This run uses the IHP SG13G2 PDK with a modified .lib file. The gates' delay, capacitance and power values were changed, so the results differ from those of the original IHP SG13G2. The other PDK files (.lef, .gds, wire RC) are unchanged.

$ cat src/rtl/demux_ctl_pkg.sv
// Shared state encoding and destination constants for the async-demux steering controller.
package demux_ctl_pkg;

  typedef enum logic [1:0] {
    IDLE    = 2'd0,
    ASSERT  = 2'd1,
    RELEASE = 2'd2
  } dsc_state_t;

  localparam logic DSC_OUT0 = 1'b0;
  localparam logic DSC_OUT1 = 1'b1;

endpackage

$ cat src/rtl/sync_ff.sv
// N-flop synchronizer bringing an asynchronous level into the clk domain.
module sync_ff #(
  parameter int N = 2
) (
  input  logic clk,
  input  logic rst,
  input  logic d_i,
  output logic q_o
);

  logic [N-1:0] sync_q;

  always_ff @(posedge clk) begin
    if (rst) sync_q <= '0;
    else     sync_q <= {sync_q[N-2:0], d_i};
  end

  assign q_o = sync_q[N-1];

endmodule

$ cat src/rtl/demux_steer_ctl.sv
// Credit-gated round-robin scheduler driving the select pair of a 2-way async demux
// over a four-phase return-to-zero handshake closed through a synchronized ack.
module demux_steer_ctl
  import demux_ctl_pkg::*;
#(
  parameter int CRED_W = 4,
  parameter int CRED0  = 4,
  parameter int CRED1  = 4,
  parameter int SYNC_N = 2,
  parameter int TMO_W  = 8
) (
  input  logic              clk,
  input  logic              rst,
  input  logic              en,
  input  logic              force_en,
  input  logic              force_sel,
  output logic              ctl_a,
  output logic              ctl_b,
  input  logic              actl_i,
  input  logic              crd0_ret,
  input  logic              crd1_ret,
  output logic              busy,
  output logic [CRED_W-1:0] crd0,
  output logic [CRED_W-1:0] crd1,
  output logic              err_ovf,
  output logic              err_tmo
);

  localparam logic [CRED_W-1:0] CRED0_MAX = CRED_W'(CRED0);
  localparam logic [CRED_W-1:0] CRED1_MAX = CRED_W'(CRED1);
  localparam logic [TMO_W-1:0]  WDG_MAX   = '1;

  dsc_state_t        state_q, state_d;
  logic              ctl_a_q, ctl_a_d, ctl_b_q, ctl_b_d;
  logic              rr_last_q, rr_last_d;
  logic [CRED_W-1:0] crd0_q, crd0_d, crd1_q, crd1_d;
  logic              err_ovf_q, err_ovf_d, err_tmo_q, err_tmo_d;
  logic [TMO_W-1:0]  wdg_q, wdg_d;

  logic ack_s;
  logic has0, has1;
  logic cand_vld, cand_sel;
  logic grant, dec0, dec1;

  sync_ff #(.N(SYNC_N)) u_ack_sync (
    .clk (clk),
    .rst (rst),
    .d_i (actl_i),
    .q_o (ack_s)
  );

  assign has0 = (crd0_q != '0);
  assign has1 = (crd1_q != '0);

  // Round-robin prefers the output not granted last; force mode pins the choice.
  always_comb begin
    cand_vld = 1'b0;
    cand_sel = DSC_OUT0;
    if (force_en) begin
      cand_sel = force_sel;
      cand_vld = force_sel ? has1 : has0;
    end else if (rr_last_q ? has0 : has1) begin
      cand_sel = ~rr_last_q;
      cand_vld = 1'b1;
    end else if (rr_last_q ? has1 : has0) begin
      cand_sel = rr_last_q;
      cand_vld = 1'b1;
    end
  end

  always_comb begin
    state_d = state_q;
    ctl_a_d = ctl_a_q;
    ctl_b_d = ctl_b_q;
    grant   = 1'b0;
    unique case (state_q)
      IDLE: begin
        ctl_a_d = 1'b0;
        ctl_b_d = 1'b0;
        if (en && !ack_s && cand_vld) begin
          grant   = 1'b1;
          ctl_a_d = (cand_sel == DSC_OUT0);
          ctl_b_d = (cand_sel == DSC_OUT1);
          state_d = ASSERT;
        end
      end
      ASSERT: begin
        if (ack_s) begin
          ctl_a_d = 1'b0;
          ctl_b_d = 1'b0;
          state_d = RELEASE;
        end
      end
      RELEASE: begin
        ctl_a_d = 1'b0;
        ctl_b_d = 1'b0;
        if (!ack_s) state_d = IDLE;
      end
      default: begin
        ctl_a_d = 1'b0;
        ctl_b_d = 1'b0;
        state_d = IDLE;
      end
    endcase
  end

  assign dec0      = grant && (cand_sel == DSC_OUT0);
  assign dec1      = grant && (cand_sel == DSC_OUT1);
  assign rr_last_d = grant ? cand_sel : rr_last_q;

  // A return that coincides with a grant cancels it and is never an overflow.
  function automatic logic [CRED_W-1:0] crd_next(input logic [CRED_W-1:0] crd,
                                                 input logic dec, input logic ret,
                                                 input logic [CRED_W-1:0] max);
    logic [CRED_W-1:0] nxt;
    nxt = crd;
    if (dec && !ret)                    nxt = crd - CRED_W'(1);
    else if (ret && !dec && crd != max) nxt = crd + CRED_W'(1);
    return nxt;
  endfunction

  assign crd0_d    = crd_next(crd0_q, dec0, crd0_ret, CRED0_MAX);
  assign crd1_d    = crd_next(crd1_q, dec1, crd1_ret, CRED1_MAX);
  assign err_ovf_d = err_ovf_q
                   | (crd0_ret && !dec0 && crd0_q == CRED0_MAX)
                   | (crd1_ret && !dec1 && crd1_q == CRED1_MAX);

  // Watchdog only flags a stuck handshake; the FSM keeps waiting for the ack.
  always_comb begin
    wdg_d = wdg_q;
    if (state_d != state_q)                       wdg_d = '0;
    else if (state_q != IDLE && wdg_q != WDG_MAX) wdg_d = wdg_q + TMO_W'(1);
  end

  assign err_tmo_d = err_tmo_q | (state_q != IDLE && wdg_d == WDG_MAX);

  always_ff @(posedge clk) begin
    if (rst) begin
      state_q   <= IDLE;
      ctl_a_q   <= 1'b0;
      ctl_b_q   <= 1'b0;
      rr_last_q <= DSC_OUT1;
      crd0_q    <= CRED0_MAX;
      crd1_q    <= CRED1_MAX;
      err_ovf_q <= 1'b0;
      err_tmo_q <= 1'b0;
      wdg_q     <= '0;
    end else begin
      state_q   <= state_d;
      ctl_a_q   <= ctl_a_d;
      ctl_b_q   <= ctl_b_d;
      rr_last_q <= rr_last_d;
      crd0_q    <= crd0_d;
      crd1_q    <= crd1_d;
      err_ovf_q <= err_ovf_d;
      err_tmo_q <= err_tmo_d;
      wdg_q     <= wdg_d;
    end
  end

  assign ctl_a   = ctl_a_q;
  assign ctl_b   = ctl_b_q;
  assign busy    = (state_q != IDLE);
  assign crd0    = crd0_q;
  assign crd1    = crd1_q;
  assign err_ovf = err_ovf_q;
  assign err_tmo = err_tmo_q;

endmodule

$ cat config.mk
export PLATFORM = ihp-sg13g2
export DESIGN_NAME = demux_steer_ctl
export DESIGN_NICKNAME = d
export VERILOG_FILES = /design/src/rtl/demux_ctl_pkg.sv /design/src/rtl/sync_ff.sv /design/src/rtl/demux_steer_ctl.sv
export SDC_FILE = /design/constraint.sdc
export NUM_CORES = 1
export LEC_CHECK = 0
export BUFFER_PORTS_ARGS = -buffer_cell sg13g2_buf_1
export CORE_MARGIN = 20
export CORE_UTILIZATION = 45
export CTS_CLUSTER_DIAMETER = 60
export DETAILED_ROUTE_END_ITERATION = 7
export LIB_FILES = /design/modified/sg13g2_stdcell_typ_1p20V_25C.lib
export PLACE_DENSITY = 0.74
export SYNTH_ARGS = -nofsm -noshare
export SYNTH_HDL_FRONTEND = slang
export SYNTH_SLANG_ARGS = --single-unit
$ cat constraint.sdc
create_clock -name clk -period 1.4 [get_ports clk]
set_input_delay 0.07 -clock clk [delete_from_list [all_inputs] [get_ports clk]]
set_output_delay 0.07 -clock clk [all_outputs]
set_load 0.05 [all_outputs]
$ cat ihp-sg13g2_excerpts/config.mk
# From ihp-sg13g2/config.mk (excerpt)
# A value set with ?= is a default, which the design's own settings replace.
export DONT_USE_CELLS += \
sg13g2_lgcp_1 \
sg13g2_sighold \
sg13g2_slgcp_1 \
sg13g2_dfrbp_2
export CORE_MARGIN ?= 17.5
export PLACE_DENSITY ?= 0.65
export MIN_ROUTING_LAYER    ?= Metal2
export MAX_ROUTING_LAYER    ?= Metal5
$ cat ihp-sg13g2_excerpts/tech.lef
# From ihp-sg13g2/lef/sg13g2_tech.lef (excerpt)
LAYER Metal1
  TYPE ROUTING ;
  DIRECTION HORIZONTAL ;
  PITCH 0.42 ;
  WIDTH 0.16 ;
END Metal1
LAYER Metal2
  TYPE ROUTING ;
  DIRECTION VERTICAL ;
  PITCH 0.48 ;
  WIDTH 0.20 ;
END Metal2
LAYER Metal3
  TYPE ROUTING ;
  DIRECTION HORIZONTAL ;
  PITCH 0.42 ;
  WIDTH 0.20 ;
END Metal3
LAYER Metal4
  TYPE ROUTING ;
  DIRECTION VERTICAL ;
  PITCH 0.48 ;
  WIDTH 0.20 ;
END Metal4
LAYER Metal5
  TYPE ROUTING ;
  DIRECTION HORIZONTAL ;
  PITCH 0.42 ;
  WIDTH 0.20 ;
END Metal5
# From ihp-sg13g2/lef/sg13g2_stdcell.lef (excerpt)
SITE CoreSite
  CLASS CORE ;
  SIZE 0.48 BY 3.78 ;
END CoreSite
$ cat ihp-sg13g2_excerpts/setRC.tcl
# From ihp-sg13g2/setRC.tcl (excerpt)
# kohm/um and pF/um, for estimates until the routed wires are extracted.
set_layer_rc -layer Metal2 -resistance 2.53519E-03 -capacitance 1.69121E-04
set_layer_rc -layer Metal3 -resistance 1.54329E-03 -capacitance 1.82832E-04
set_layer_rc -layer Metal4 -resistance 6.31424E-04 -capacitance 1.66454E-04
set_layer_rc -layer Metal5 -resistance 6.84051E-04 -capacitance 8.57431E-05
set_wire_rc -signal -resistance 2.07259E-03 -capacitance 1.73072E-04
set_wire_rc -clock -resistance 2.48603E-03 -capacitance 1.44812E-04
$ cat ihp-sg13g2_excerpts/modified/cells.lib
/* modified .lib: these are not the original PDK's values */
/* Excerpt of the modified library that the flow read. Cells: for some kinds of gate, the type with
   the most instances after synthesis. Some cells of the worst setup path after layout are included.
   Delay tables are given for some arcs of that path, cut to the rows and columns near its slews and
   loads. Where several tables fit an arc's edges, the slowest sets its delay; tables that set no
   delay on this path are left out. Further tables are examples, with their first few index points
   only. Everything else is left out. */
/* /design/modified/sg13g2_stdcell_typ_1p20V_25C.lib (modified) */
library (sg13g2_stdcell_typ_1p20V_25C) {
  delay_model : table_lookup;
  capacitive_load_unit (1,pf);
  leakage_power_unit : "1pW";
  time_unit : "1ns";
  voltage_unit : "1V";
  input_threshold_pct_fall : 50;
  input_threshold_pct_rise : 50;
  nom_voltage : 1.2;
  output_threshold_pct_fall : 50;
  output_threshold_pct_rise : 50;
  slew_lower_threshold_pct_fall : 20;
  slew_lower_threshold_pct_rise : 20;
  slew_upper_threshold_pct_fall : 80;
  slew_upper_threshold_pct_rise : 80;
  power_lut_template (POWER_7x7ds1) {
    variable_1 : input_transition_time;
    variable_2 : total_output_net_capacitance;
  }
  lu_table_template (TIMING_DELAY_7x7ds1) {
    variable_1 : input_net_transition;
    variable_2 : total_output_net_capacitance;
  }
  power_lut_template (passive_POWER_7x1ds1) {
    variable_1 : input_transition_time;
  }
  cell (sg13g2_a21oi_1) {
    area : 9.072;
    cell_leakage_power : 105.319;
    pin (Y) {
      direction : "output";
      function : "!((A1*A2)+B1)";
      timing () {
        related_pin : "A1";
        timing_sense : negative_unate;
        timing_type : combinational;
        cell_rise (TIMING_DELAY_7x7ds1) {
          index_1 ("0.0186, 0.0966");
          index_2 ("0.001, 0.0234");
          values ( \
            "0.0539467, 0.205508", \
            "0.083545, 0.242836" \
          );
        }
      }
    }
    pin (A1) {
      direction : "input";
      capacitance : 0.00286322;
    }
    pin (A2) {
      direction : "input";
      capacitance : 0.00289702;
    }
    pin (B1) {
      direction : "input";
      capacitance : 0.00273438;
    }
  }
  cell (sg13g2_and3_1) {
    area : 12.7008;
    cell_leakage_power : 189.194;
    pin (X) {
      direction : "output";
      function : "(A*B*C)";
      timing () {
        related_pin : "A";
        timing_sense : positive_unate;
        timing_type : combinational;
        cell_rise (TIMING_DELAY_7x7ds1) {
          index_1 ("0.0186, 0.0966");
          index_2 ("0.001, 0.0234, 0.039");
          values ( \
            "0.0755163, 0.139027, 0.175956", \
            "0.102228, 0.166167, 0.203338" \
          );
        }
      }
    }
    pin (A) {
      direction : "input";
      capacitance : 0.00256108;
    }
    pin (B) {
      direction : "input";
      capacitance : 0.00253955;
    }
    pin (C) {
      direction : "input";
      capacitance : 0.0025477;
    }
  }
  cell (sg13g2_buf_1) {
    area : 7.2576;
    cell_leakage_power : 127.968;
    pin (X) {
      direction : "output";
      function : "A";
      timing () {
        related_pin : "A";
        timing_sense : positive_unate;
        timing_type : combinational;
        cell_rise (TIMING_DELAY_7x7ds1) {
          index_1 ("0.0186, 0.0966");
          index_2 ("0.0234, 0.039");
          values ( \
            "0.0795673, 0.109635", \
            "0.102967, 0.133084" \
          );
        }
      }
    }
    pin (A) {
      direction : "input";
      capacitance : 0.00194652;
    }
  }
  cell (sg13g2_dfrbpq_1) {
    area : 48.9888;
    cell_leakage_power : 765.774;
    pin (Q) {
      direction : "output";
      function : "IQ";
      timing () {
        related_pin : "CLK";
        timing_sense : non_unate;
        timing_type : rising_edge;
        cell_rise (TIMING_DELAY_7x7ds1) {
          index_1 ("0.0186, 0.0966");
          index_2 ("0.001, 0.0234");
          values ( \
            "0.103166, 0.146227", \
            "0.127963, 0.171403" \
          );
        }
      }
    }
    pin (CLK) {
      direction : "input";
      capacitance : 0.00240962;
      internal_power () {
        rise_power (passive_POWER_7x1ds1) {
          index_1 ("0.0186, 0.0966, 0.174");
          values ( \
            "0.0100526, 0.00970106, 0.00972508" \
          );
        }
      }
    }
    pin (D) {
      direction : "input";
      capacitance : 0.00123507;
    }
    pin (RESET_B) {
      direction : "input";
      capacitance : 0.00442539;
    }
    ff (IQ,IQN) {
      clear : "RESET_B'";
      clocked_on : "CLK";
      next_state : "D";
    }
  }
  cell (sg13g2_inv_1) {
    area : 5.4432;
    cell_leakage_power : 65.5233;
    pin (Y) {
      direction : "output";
      function : "!(A)";
      timing () {
        related_pin : "A";
        timing_sense : negative_unate;
        timing_type : combinational;
        cell_rise (TIMING_DELAY_7x7ds1) {
          index_1 ("0.0186, 0.0966");
          index_2 ("0.001, 0.0234, 0.039");
          values ( \
            "0.0172743, 0.0713134, 0.107635", \
            "0.0334601, 0.106998, 0.144767" \
          );
        }
      }
    }
    pin (A) {
      direction : "input";
      capacitance : 0.00203589;
    }
  }
  cell (sg13g2_mux2_1) {
    area : 18.144;
    cell_leakage_power : 179.827;
    pin (X) {
      direction : "output";
      function : "(!S*A0)+(S*A1)";
      timing () {
        related_pin : "S";
        timing_sense : negative_unate;
        timing_type : combinational;
        when : "(A0 * !A1)";
        cell_rise (TIMING_DELAY_7x7ds1) {
          index_1 ("0.0186, 0.0966");
          index_2 ("0.001, 0.0234");
          values ( \
            "0.108628, 0.173716", \
            "0.139931, 0.205116" \
          );
        }
        cell_fall (TIMING_DELAY_7x7ds1) {
          index_1 ("0.0966, 0.174, 0.3294");
          index_2 ("0.001, 0.0234");
          values ( \
            "0.161672, 0.223717", \
            "0.18167, 0.243604", \
            "0.210355, 0.272377" \
          );
        }
      }
      internal_power () {
        related_pin : "S";
        rise_power (POWER_7x7ds1) {
          index_1 ("0.0186, 0.0966, 0.174");
          index_2 ("0.001, 0.0234, 0.039");
          values ( \
            "0.010166, 0.0105923, 0.0106231", \
            "0.0100637, 0.0104683, 0.0105337", \
            "0.0100287, 0.0103541, 0.0104231" \
          );
        }
      }
    }
    pin (A0) {
      direction : "input";
      capacitance : 0.00247469;
    }
    pin (A1) {
      direction : "input";
      capacitance : 0.0025673;
    }
    pin (S) {
      direction : "input";
      capacitance : 0.00449478;
    }
  }
  cell (sg13g2_nand3_1) {
    area : 9.072;
    cell_leakage_power : 108.981;
    pin (Y) {
      direction : "output";
      function : "!(A*B*C)";
      timing () {
        related_pin : "A";
        timing_sense : negative_unate;
        timing_type : combinational;
        cell_rise (TIMING_DELAY_7x7ds1) {
          index_1 ("0.0186, 0.0966, 0.174");
          index_2 ("0.001, 0.0234, 0.039");
          values ( \
            "0.0304861, 0.106371, 0.157825", \
            "0.0586601, 0.157518, 0.210626", \
            "0.0726406, 0.198162, 0.257391" \
          );
        }
      }
    }
    pin (A) {
      direction : "input";
      capacitance : 0.00308135;
    }
    pin (B) {
      direction : "input";
      capacitance : 0.00322015;
    }
    pin (C) {
      direction : "input";
      capacitance : 0.00318771;
    }
  }
  cell (sg13g2_nor2_1) {
    area : 7.2576;
    cell_leakage_power : 111.947;
    pin (Y) {
      direction : "output";
      function : "!(A+B)";
      timing () {
        related_pin : "B";
        timing_sense : negative_unate;
        timing_type : combinational;
        cell_fall (TIMING_DELAY_7x7ds1) {
          index_1 ("0.0186, 0.0966, 0.174");
          index_2 ("0.001, 0.0234");
          values ( \
            "0.0188673, 0.0634169", \
            "0.037149, 0.103012", \
            "0.0469075, 0.132575" \
          );
        }
      }
      internal_power () {
        related_pin : "B";
        rise_power (POWER_7x7ds1) {
          index_1 ("0.0186, 0.0966");
          index_2 ("0.001, 0.0234");
          values ( \
            "0.0015888, 0.00188597", \
            "0.00152947, 0.00170581" \
          );
        }
      }
    }
    pin (A) {
      direction : "input";
      capacitance : 0.00304068;
    }
    pin (B) {
      direction : "input";
      capacitance : 0.00291906;
    }
  }
  cell (sg13g2_o21ai_1) {
    area : 9.072;
    cell_leakage_power : 130.439;
    pin (Y) {
      direction : "output";
      function : "!((A1+A2)*B1)";
      timing () {
        related_pin : "A1";
        timing_sense : negative_unate;
        timing_type : combinational;
        cell_rise (TIMING_DELAY_7x7ds1) {
          index_1 ("0.0186, 0.0966");
          index_2 ("0.039, 0.0648");
          values ( \
            "0.248238, 0.381014", \
            "0.272754, 0.405717" \
          );
        }
      }
    }
    pin (A1) {
      direction : "input";
      capacitance : 0.00357384;
    }
    pin (A2) {
      direction : "input";
      capacitance : 0.00354104;
    }
    pin (B1) {
      direction : "input";
      capacitance : 0.00340221;
    }
  }
  cell (sg13g2_or2_1) {
    area : 9.072;
    cell_leakage_power : 110.299;
    pin (X) {
      direction : "output";
      function : "(A+B)";
    }
    pin (A) {
      direction : "input";
      capacitance : 0.001975;
    }
    pin (B) {
      direction : "input";
      capacitance : 0.0018377;
    }
  }
  cell (sg13g2_or4_1) {
    area : 14.5152;
    pin (X) {
      direction : "output";
      function : "(A+B+C+D)";
      timing () {
        related_pin : "B";
        timing_sense : positive_unate;
        timing_type : combinational;
        cell_rise (TIMING_DELAY_7x7ds1) {
          index_1 ("0.0186, 0.0966");
          index_2 ("0.001, 0.0234");
          values ( \
            "0.0520803, 0.105328", \
            "0.0843367, 0.137861" \
          );
        }
      }
    }
    pin (A) {
      direction : "input";
      capacitance : 0.00207028;
    }
    pin (B) {
      direction : "input";
      capacitance : 0.00199772;
    }
    pin (C) {
      direction : "input";
      capacitance : 0.00197151;
    }
    pin (D) {
      direction : "input";
      capacitance : 0.00190583;
    }
  }
  cell (sg13g2_tiehi) {
    area : 7.2576;
    cell_leakage_power : 59.8081;
    pin (L_HI) {
      direction : "output";
      function : "1";
    }
  }
  cell (sg13g2_xor2_1) {
    area : 14.5152;
    cell_leakage_power : 286.466;
    pin (X) {
      direction : "output";
      function : "(A^B)";
      timing () {
        related_pin : "A";
        timing_sense : non_unate;
        timing_type : combinational;
        cell_rise (TIMING_DELAY_7x7ds1) {
          index_1 ("0.0186, 0.0966");
          index_2 ("0.001, 0.0234");
          values ( \
            "0.0440446, 0.143", \
            "0.0655047, 0.167825" \
          );
        }
      }
    }
    pin (A) {
      direction : "input";
      capacitance : 0.00419405;
    }
    pin (B) {
      direction : "input";
      capacitance : 0.003749;
    }
  }
}
(results with the modified .lib)
# Word-level counts from Yosys, hierarchy flattened
# Index checks and enable logic that the tools add are counted.
# op_classes
n_mux	26
multipliers	0
div	0
n_reduce_logical	25
magnitude_cmp	0
shift	0
n_bitwise	5
eq_ne	10
addsub	5
# ops
operator	count
$mux 4	4
$mux 8	2
$logic_and 1x1->1	14
$mux 1	14
$add 4x1->4 const B	2
$add 8x1->8 const B	1
$eq 4x3->1 const B	2
$eq 8x8->1 const B	1
$ne 4x3->1 const B	2
$ne 8x8->1 const B	1
$reduce_bool 4->1	2
$sub 4x1->4 const B	2
$mux 2	3
$pmux 2 s3	1
$reduce_bool 2->1	3
$logic_not 1->1	5
$pmux 1 s2	2
$or 1x1->1	3
$eq 2x1->1 const B	1
$eq 2x2->1 const B	1
$logic_not 2->1	1
$ne 2x1->1 const B	1
$ne 2x2->1	1
$not 1->1	2
# word_totals
latch_bits	0
input_bits	8
ramBits	0
regBits	25
mem_bits_ro	0
memories	0

# Logic depth before layout (Yosys ltp)
# logic_depth
word_depth	14
depth_mapped	7
mapped_depth_nobuf	5

# Modules after synthesis
# From an unflattened synthesis, not the netlist that was laid out.
# unflattened
cells_unflattened	179
area_unflattened_um2	2768.7
# by_module_without_submodules
mod	instances	area_each_um2	cells_each
demux_steer_ctl	1	2645.3	174
sync_ff	1	123.4	5

# Worst setup path before layout
# OpenSTA, ideal clock, no wires.
# synth_timing
kind	reg-to-reg
from	register crd0_q[0], in the netlist crd0[0]
to	register crd1_q[0], in the netlist crd1[0]
setup_ns	0.093
t_required_ns	1.307
path_stages_with_launch	7
n_path_buf	1
slack_ns	0.401
arrival_ns	0.906
cell_sequence	dfrbpq_1 buf_4 or4_1 nand3_1 nand2_2 nand3_1 a221oi_1
# synth_between
elab_chain_cells	13
elab_cells_between_ends	20
# synth_lines
item	line_no	source
start, declared	demux_steer_ctl.sv:36	logic [CRED_W-1:0] crd0_q, crd0_d, crd1_q, crd1_d;
start signal, assigned	demux_steer_ctl.sv:153	crd0_q <= crd0_d;
$reduce_bool 4->1 *	demux_steer_ctl.sv:52	assign has0 = (crd0_q != '0);
$mux 1 (2 in a row)	demux_steer_ctl.sv:65	end else if (rr_last_q ? has1 : has0) begin
$mux 1	demux_steer_ctl.sv:62	end else if (rr_last_q ? has0 : has1) begin
$mux 1	demux_steer_ctl.sv:59	if (force_en) begin
$logic_and 1x1->1	demux_steer_ctl.sv:80	if (en && !ack_s && cand_vld) begin
$mux 1	demux_steer_ctl.sv:80	
$mux 1	demux_steer_ctl.sv:76	unique case (state_q)
$logic_and 1x1->1 *	demux_steer_ctl.sv:108	assign dec1 = grant && (cand_sel == DSC_OUT1);
$logic_not 1->1	demux_steer_ctl.sv:118	else if (ret && !dec && crd != max) nxt = crd + CRED_W'(1);
$logic_and 1x1->1 (2 in a row)	demux_steer_ctl.sv:118	
$reduce_bool 2->1 (no line)	-	
end signal, assigned	demux_steer_ctl.sv:154	crd1_q <= crd1_d;
end, declared	demux_steer_ctl.sv:36	
# Mark *: on every way between the ends. The rest lies on a longest branch, timed or not.
# A chain may end at the register's enable or synchronous reset.

# Worst setup path in the final report
# layout_timing
from	register crd1_q[0], in the netlist crd1[0]
to	register crd0_q[2], in the netlist crd0[2]
# layout_between
elab_chain_cells	13
elab_cells_between_ends	21
# layout_lines
item	line_no	source
$reduce_bool 4->1 *	demux_steer_ctl.sv:53	assign has1 = (crd1_q != '0);
$mux 1 (2 in a row)	demux_steer_ctl.sv:65	
$mux 1	demux_steer_ctl.sv:62	
$mux 1	demux_steer_ctl.sv:59	
$logic_and 1x1->1	demux_steer_ctl.sv:80	
$mux 1	demux_steer_ctl.sv:80	
$mux 1	demux_steer_ctl.sv:76	
$logic_and 1x1->1 *	demux_steer_ctl.sv:107	assign dec0 = grant && (cand_sel == DSC_OUT0);
$logic_not 1->1	demux_steer_ctl.sv:118	
$logic_and 1x1->1 (2 in a row)	demux_steer_ctl.sv:118	
$reduce_bool 2->1 (no line)	-	
# Marked as above.

# The excerpt's cells in the synthesized netlist
# synth_cell_usage
cell	count	area_um2
dfrbpq_1	25	1224.7
nor2_1	18	130.6
mux2_1	11	199.6
nand3_1	9	81.6
a21oi_1	8	72.6
o21ai_1	7	63.5
xor2_1	6	87.1
or2_1	6	54.4
buf_1	5	36.3
and3_1	4	50.8
or4_1	3	43.5
inv_1	3	16.3
tiehi	1	7.3
other types (21)	58	627.7
all cells	164	2696.2

# Cell delays on the worst setup path of the routed design
# Extracted parasitics: loads include the wires, and delays are computed at the effective capacitance, not at the whole load.
# layout_path_start
kind	reg-to-reg
launch_clock_arrival_ns	0.1243
# layout_arcs
cell	pins	edge_in_out	wire_delay_in_ns	in_slew_ns	fanout	load_pF	cell_delay_ns	out_arrival_ns
dfrbpq_1	CLK->Q	rise->rise	0.0000	0.0288	5	0.0158	0.1348	0.2591
buf_1	A->X	rise->rise	0.0001	0.0477	6	0.0245	0.0902	0.3494
or4_1	B->X	rise->rise	0.0004	0.0732	2	0.0120	0.1009	0.4506
nor2_1	B->Y	rise->fall	0.0002	0.0472	1	0.0063	0.0379	0.4887
o21ai_1	A1->Y	fall->rise	0.0000	0.0318	6	0.0405	0.2593	0.7480
mux2_1	S->X	rise->fall	0.0013	0.3137	1	0.0053	0.2194	0.9688
mux2_1	S->X	fall->rise	0.0000	0.0391	1	0.0032	0.1233	1.0921
# layout_path_end
arrival_ns	1.0921
t_required_ns	1.4489
slack_ns	0.3567

(results with the modified .lib)
==> run summary <==
Metal4 wire len = 93 µm
CTS root buf = buf_4
Routed Antenna Nets = 0
register area = 0.00122 mm²
CTS tree = built
critical path cell sequence = buf_1 -> or4_1 -> nor2_1 -> o21ai_1 -> mux2_1 -> mux2_1
post-layout util = 56.4%
Req. time, crit path = 1450 ps
Cell Area, Synth = 0.00270 mm²
Worst VDD drop = 3.16 mV
Die X = 117 µm
leading register cell type out of synthesis = dfrbpq_1
wl on Metal2 = 2.29 mm
endpoints failing hold = 0
fill cell count = 315
Avg Inst Size Synth = 16.4 µm²
Worst setup EP type = flip-flop
setup TNS = 0 ps
Final setup viols = 0
post-synthesis register bit count = 25
I/O pins = 21
max cap viols = 0
tap cell count = 0
GRT Util Overall = 4.68%
vias in the first global route = 1,259
final critical-path required period = 1040 ps
R2R Setup Slk = 360 ps
Port Buffers = 20
most used cell, CP = mux2_1
Num CTS Buffers = 5
Reg clk slew, reported paths = 30 ps
vias per cell = 5.82
Min-Delay Path Class = input pin to flip-flop
sequential area share after synthesis = 45.4%
DP Area = 0.00301 mm²
DRT iter0 DRCs = 144
Crit path largest cell delay = 260 ps
layout cell share with drive strength beyond 1 = 6.42%
Slew headroom = 87.5%
Post-CTS Hold Buffers = 0
CP Max Fanout = 6
Post-CTS Resized = 0
global-route wire length before repair = 7.29 mm
FP Rows = 19
Initial Util = 48.9%
drt drc = 0
fin area = 0.00311 mm²
RSZ-0062 raised after global routing = no
Worst EP arrival = 1090 ps
# nets final = 225
Crit-path slowest cell = o21ai_1
max-fanout violation count = 0
multi-input logic area = 0.00136 mm²
WL/cell = 20.2 µm
Total Wirelength = 4.40 mm
WHS = 52.5 ps
maximum clock rate = 0.959 GHz
via count = 1,268
outcome = finished, final reports clean
Lkg Pwr = 174 nW
gr ovfl total = 0
critical path launch point type = flip-flop
Unique masters post-synth = 34
Synthesis Warnings = 1
largest net degree at the start of global routing = 9
die area = 0.0138 mm²
Worst Skew = 3.29 ps
initial antenna violation count = 0
power density over cell area = 487 mW/mm²
Worst Tran Pin Value = 314 ps
Clock Latency Late Sink = 130 ps
crit path kind = flip-flop to flip-flop
setup bufs post-CTS = 0
area added between synthesis and finish = 15.4%
Die Y = 117 µm
core outline area = 0.00552 mm²
CTS sink cnt = 25
1st-pass router iterations = 4
H-Tree Depth = 2
gpl congestion = 0.477
final worst-path cycle share = 74.5%
clk buf depth = 2
cells after synthesis = 164
# diodes = 0
dpl hpwl = 3.37 mm
Metal3 wire length = 2.01 mm
Final Max Tran Viols = 0
==> final timing paths <==
kind	start	end	depth (start not counted)
min reg2reg	u_ack_sync.sync_q[0]	u_ack_sync.sync_q[1]	1
max reg2reg	crd1[0]	crd0[2]	6
max	crd1[0]	crd0[2]	6
min	actl_i	u_ack_sync.sync_q[0]	2
==> flip-flops by register name, indices dropped and copies added, names as in the netlist, 2 cells and up <==
name,cells
wdg_q,8
crd0,4
crd1,4
state_q,2
u_ack_sync.sync_q,2
==> cell usage after synthesis, types with 4 or more instances <==
master     n  area share (%)
a21oi_1    8             2.7
and3_1     4             1.9
buf_1      5             1.3
dfrbpq_1  25              45
mux2_1    11             7.4
nand2_1    9             2.4
nand2b_1   4             1.3
nand3_1    9             3.0
nand4_1    5             2.0
nor2_1    18             4.8
nor2b_1    7             2.4
nor3_1     5             1.7
nor4_1     4             1.6
o21ai_1    7             2.4
or2_1      6             2.0
or3_1      4             1.9
xor2_1     6             3.2
==> critical path: cells and delay by family, from the launching register on <==
kind | cells | cell delay [ps]
flops | 1 | 130
mux | 2 | 340
buf+inv | 1 | 90
compound gates | 1 | 260
simple gates | 2 | 140
==> layout by cell type, fill, tap and decap left out, drive strengths merged <==
cell type | netlist | layout
buf | 9 | 39
dfrbpq | 25 | 25
tiehi | 1 | 25
nor2 | 18 | 18
mux2 | 11 | 11
nand2 | 10 | 10
nand3 | 9 | 9
a21oi | 9 | 9
o21ai | 7 | 7
nor2b | 7 | 7
or2 | 6 | 6
xor2 | 6 | 6
nor4 | 6 | 6
nand4 | 5 | 5
nor3 | 5 | 5
nand2b | 5 | 5
and3 | 4 | 4
or3 | 4 | 4
or4 | 3 | 3
and2 | 3 | 3
inv | 3 | 3
xnor2 | 2 | 2
and4 | 2 | 2
a22oi | 1 | 1
a21o | 1 | 1
a221oi | 1 | 1
nand3b | 1 | 1
==> per-layer routing <==
| metal | up-vias | part of all wire, % | global-route usage (%) |
|---|---|---|---|
| Metal4 | 0 | 2.1 | 0 |
| Metal3 | 28 | 46 | 7.71 |
| Metal1 | 681 | - | - |
| Metal5 | - | 0 | 0 |
| Metal2 | 559 | 52 | 11.5 |
==> where the power goes <==
part	internal, W	switching (W)	total, W
clock	0.000105	0.000140	0.000246
sequential	0.000933	0.0000303	0.000963
combinational	0.000103	0.000204	0.000306
==> cells by family after synthesis <==
kind of cell	after synthesis	share of synthesized area [%]
AO/OA/AOI/OAI	19	7.00
XOR/XNOR	8	4.31
buffers and inverters	12	3.70
flip-flops	25	45.4
multiplexers	11	7.40
other	1	0.269
AND/OR/NAND/NOR	88	31.9
==> layout make-up <==
| class | instances | share of cell area, % |
|---|---|---|
| Tie cell | 25 | 5.83 |
| Sequential cell | 25 | 39.4 |
| Multi-Input combinational cell | 126 | 43.8 |
| Inverter | 3 | 0.525 |
| Clock buffer | 8 | 3.21 |
| Timing Repair Buffer | 31 | 7.23 |
==> through the flow <==
stage	power, W	worst slack [ps]	cells
2_1_floorplan	0.00121	401	188
3_3_place_gp	0.00127	407	210
3_5_place_dp	0.00128	369	210
4_1_cts	0.00153	362	218
5_1_grt	0.00159	274	218
6_report	0.00152	357	218
Power figures use the tool's default switching activity.
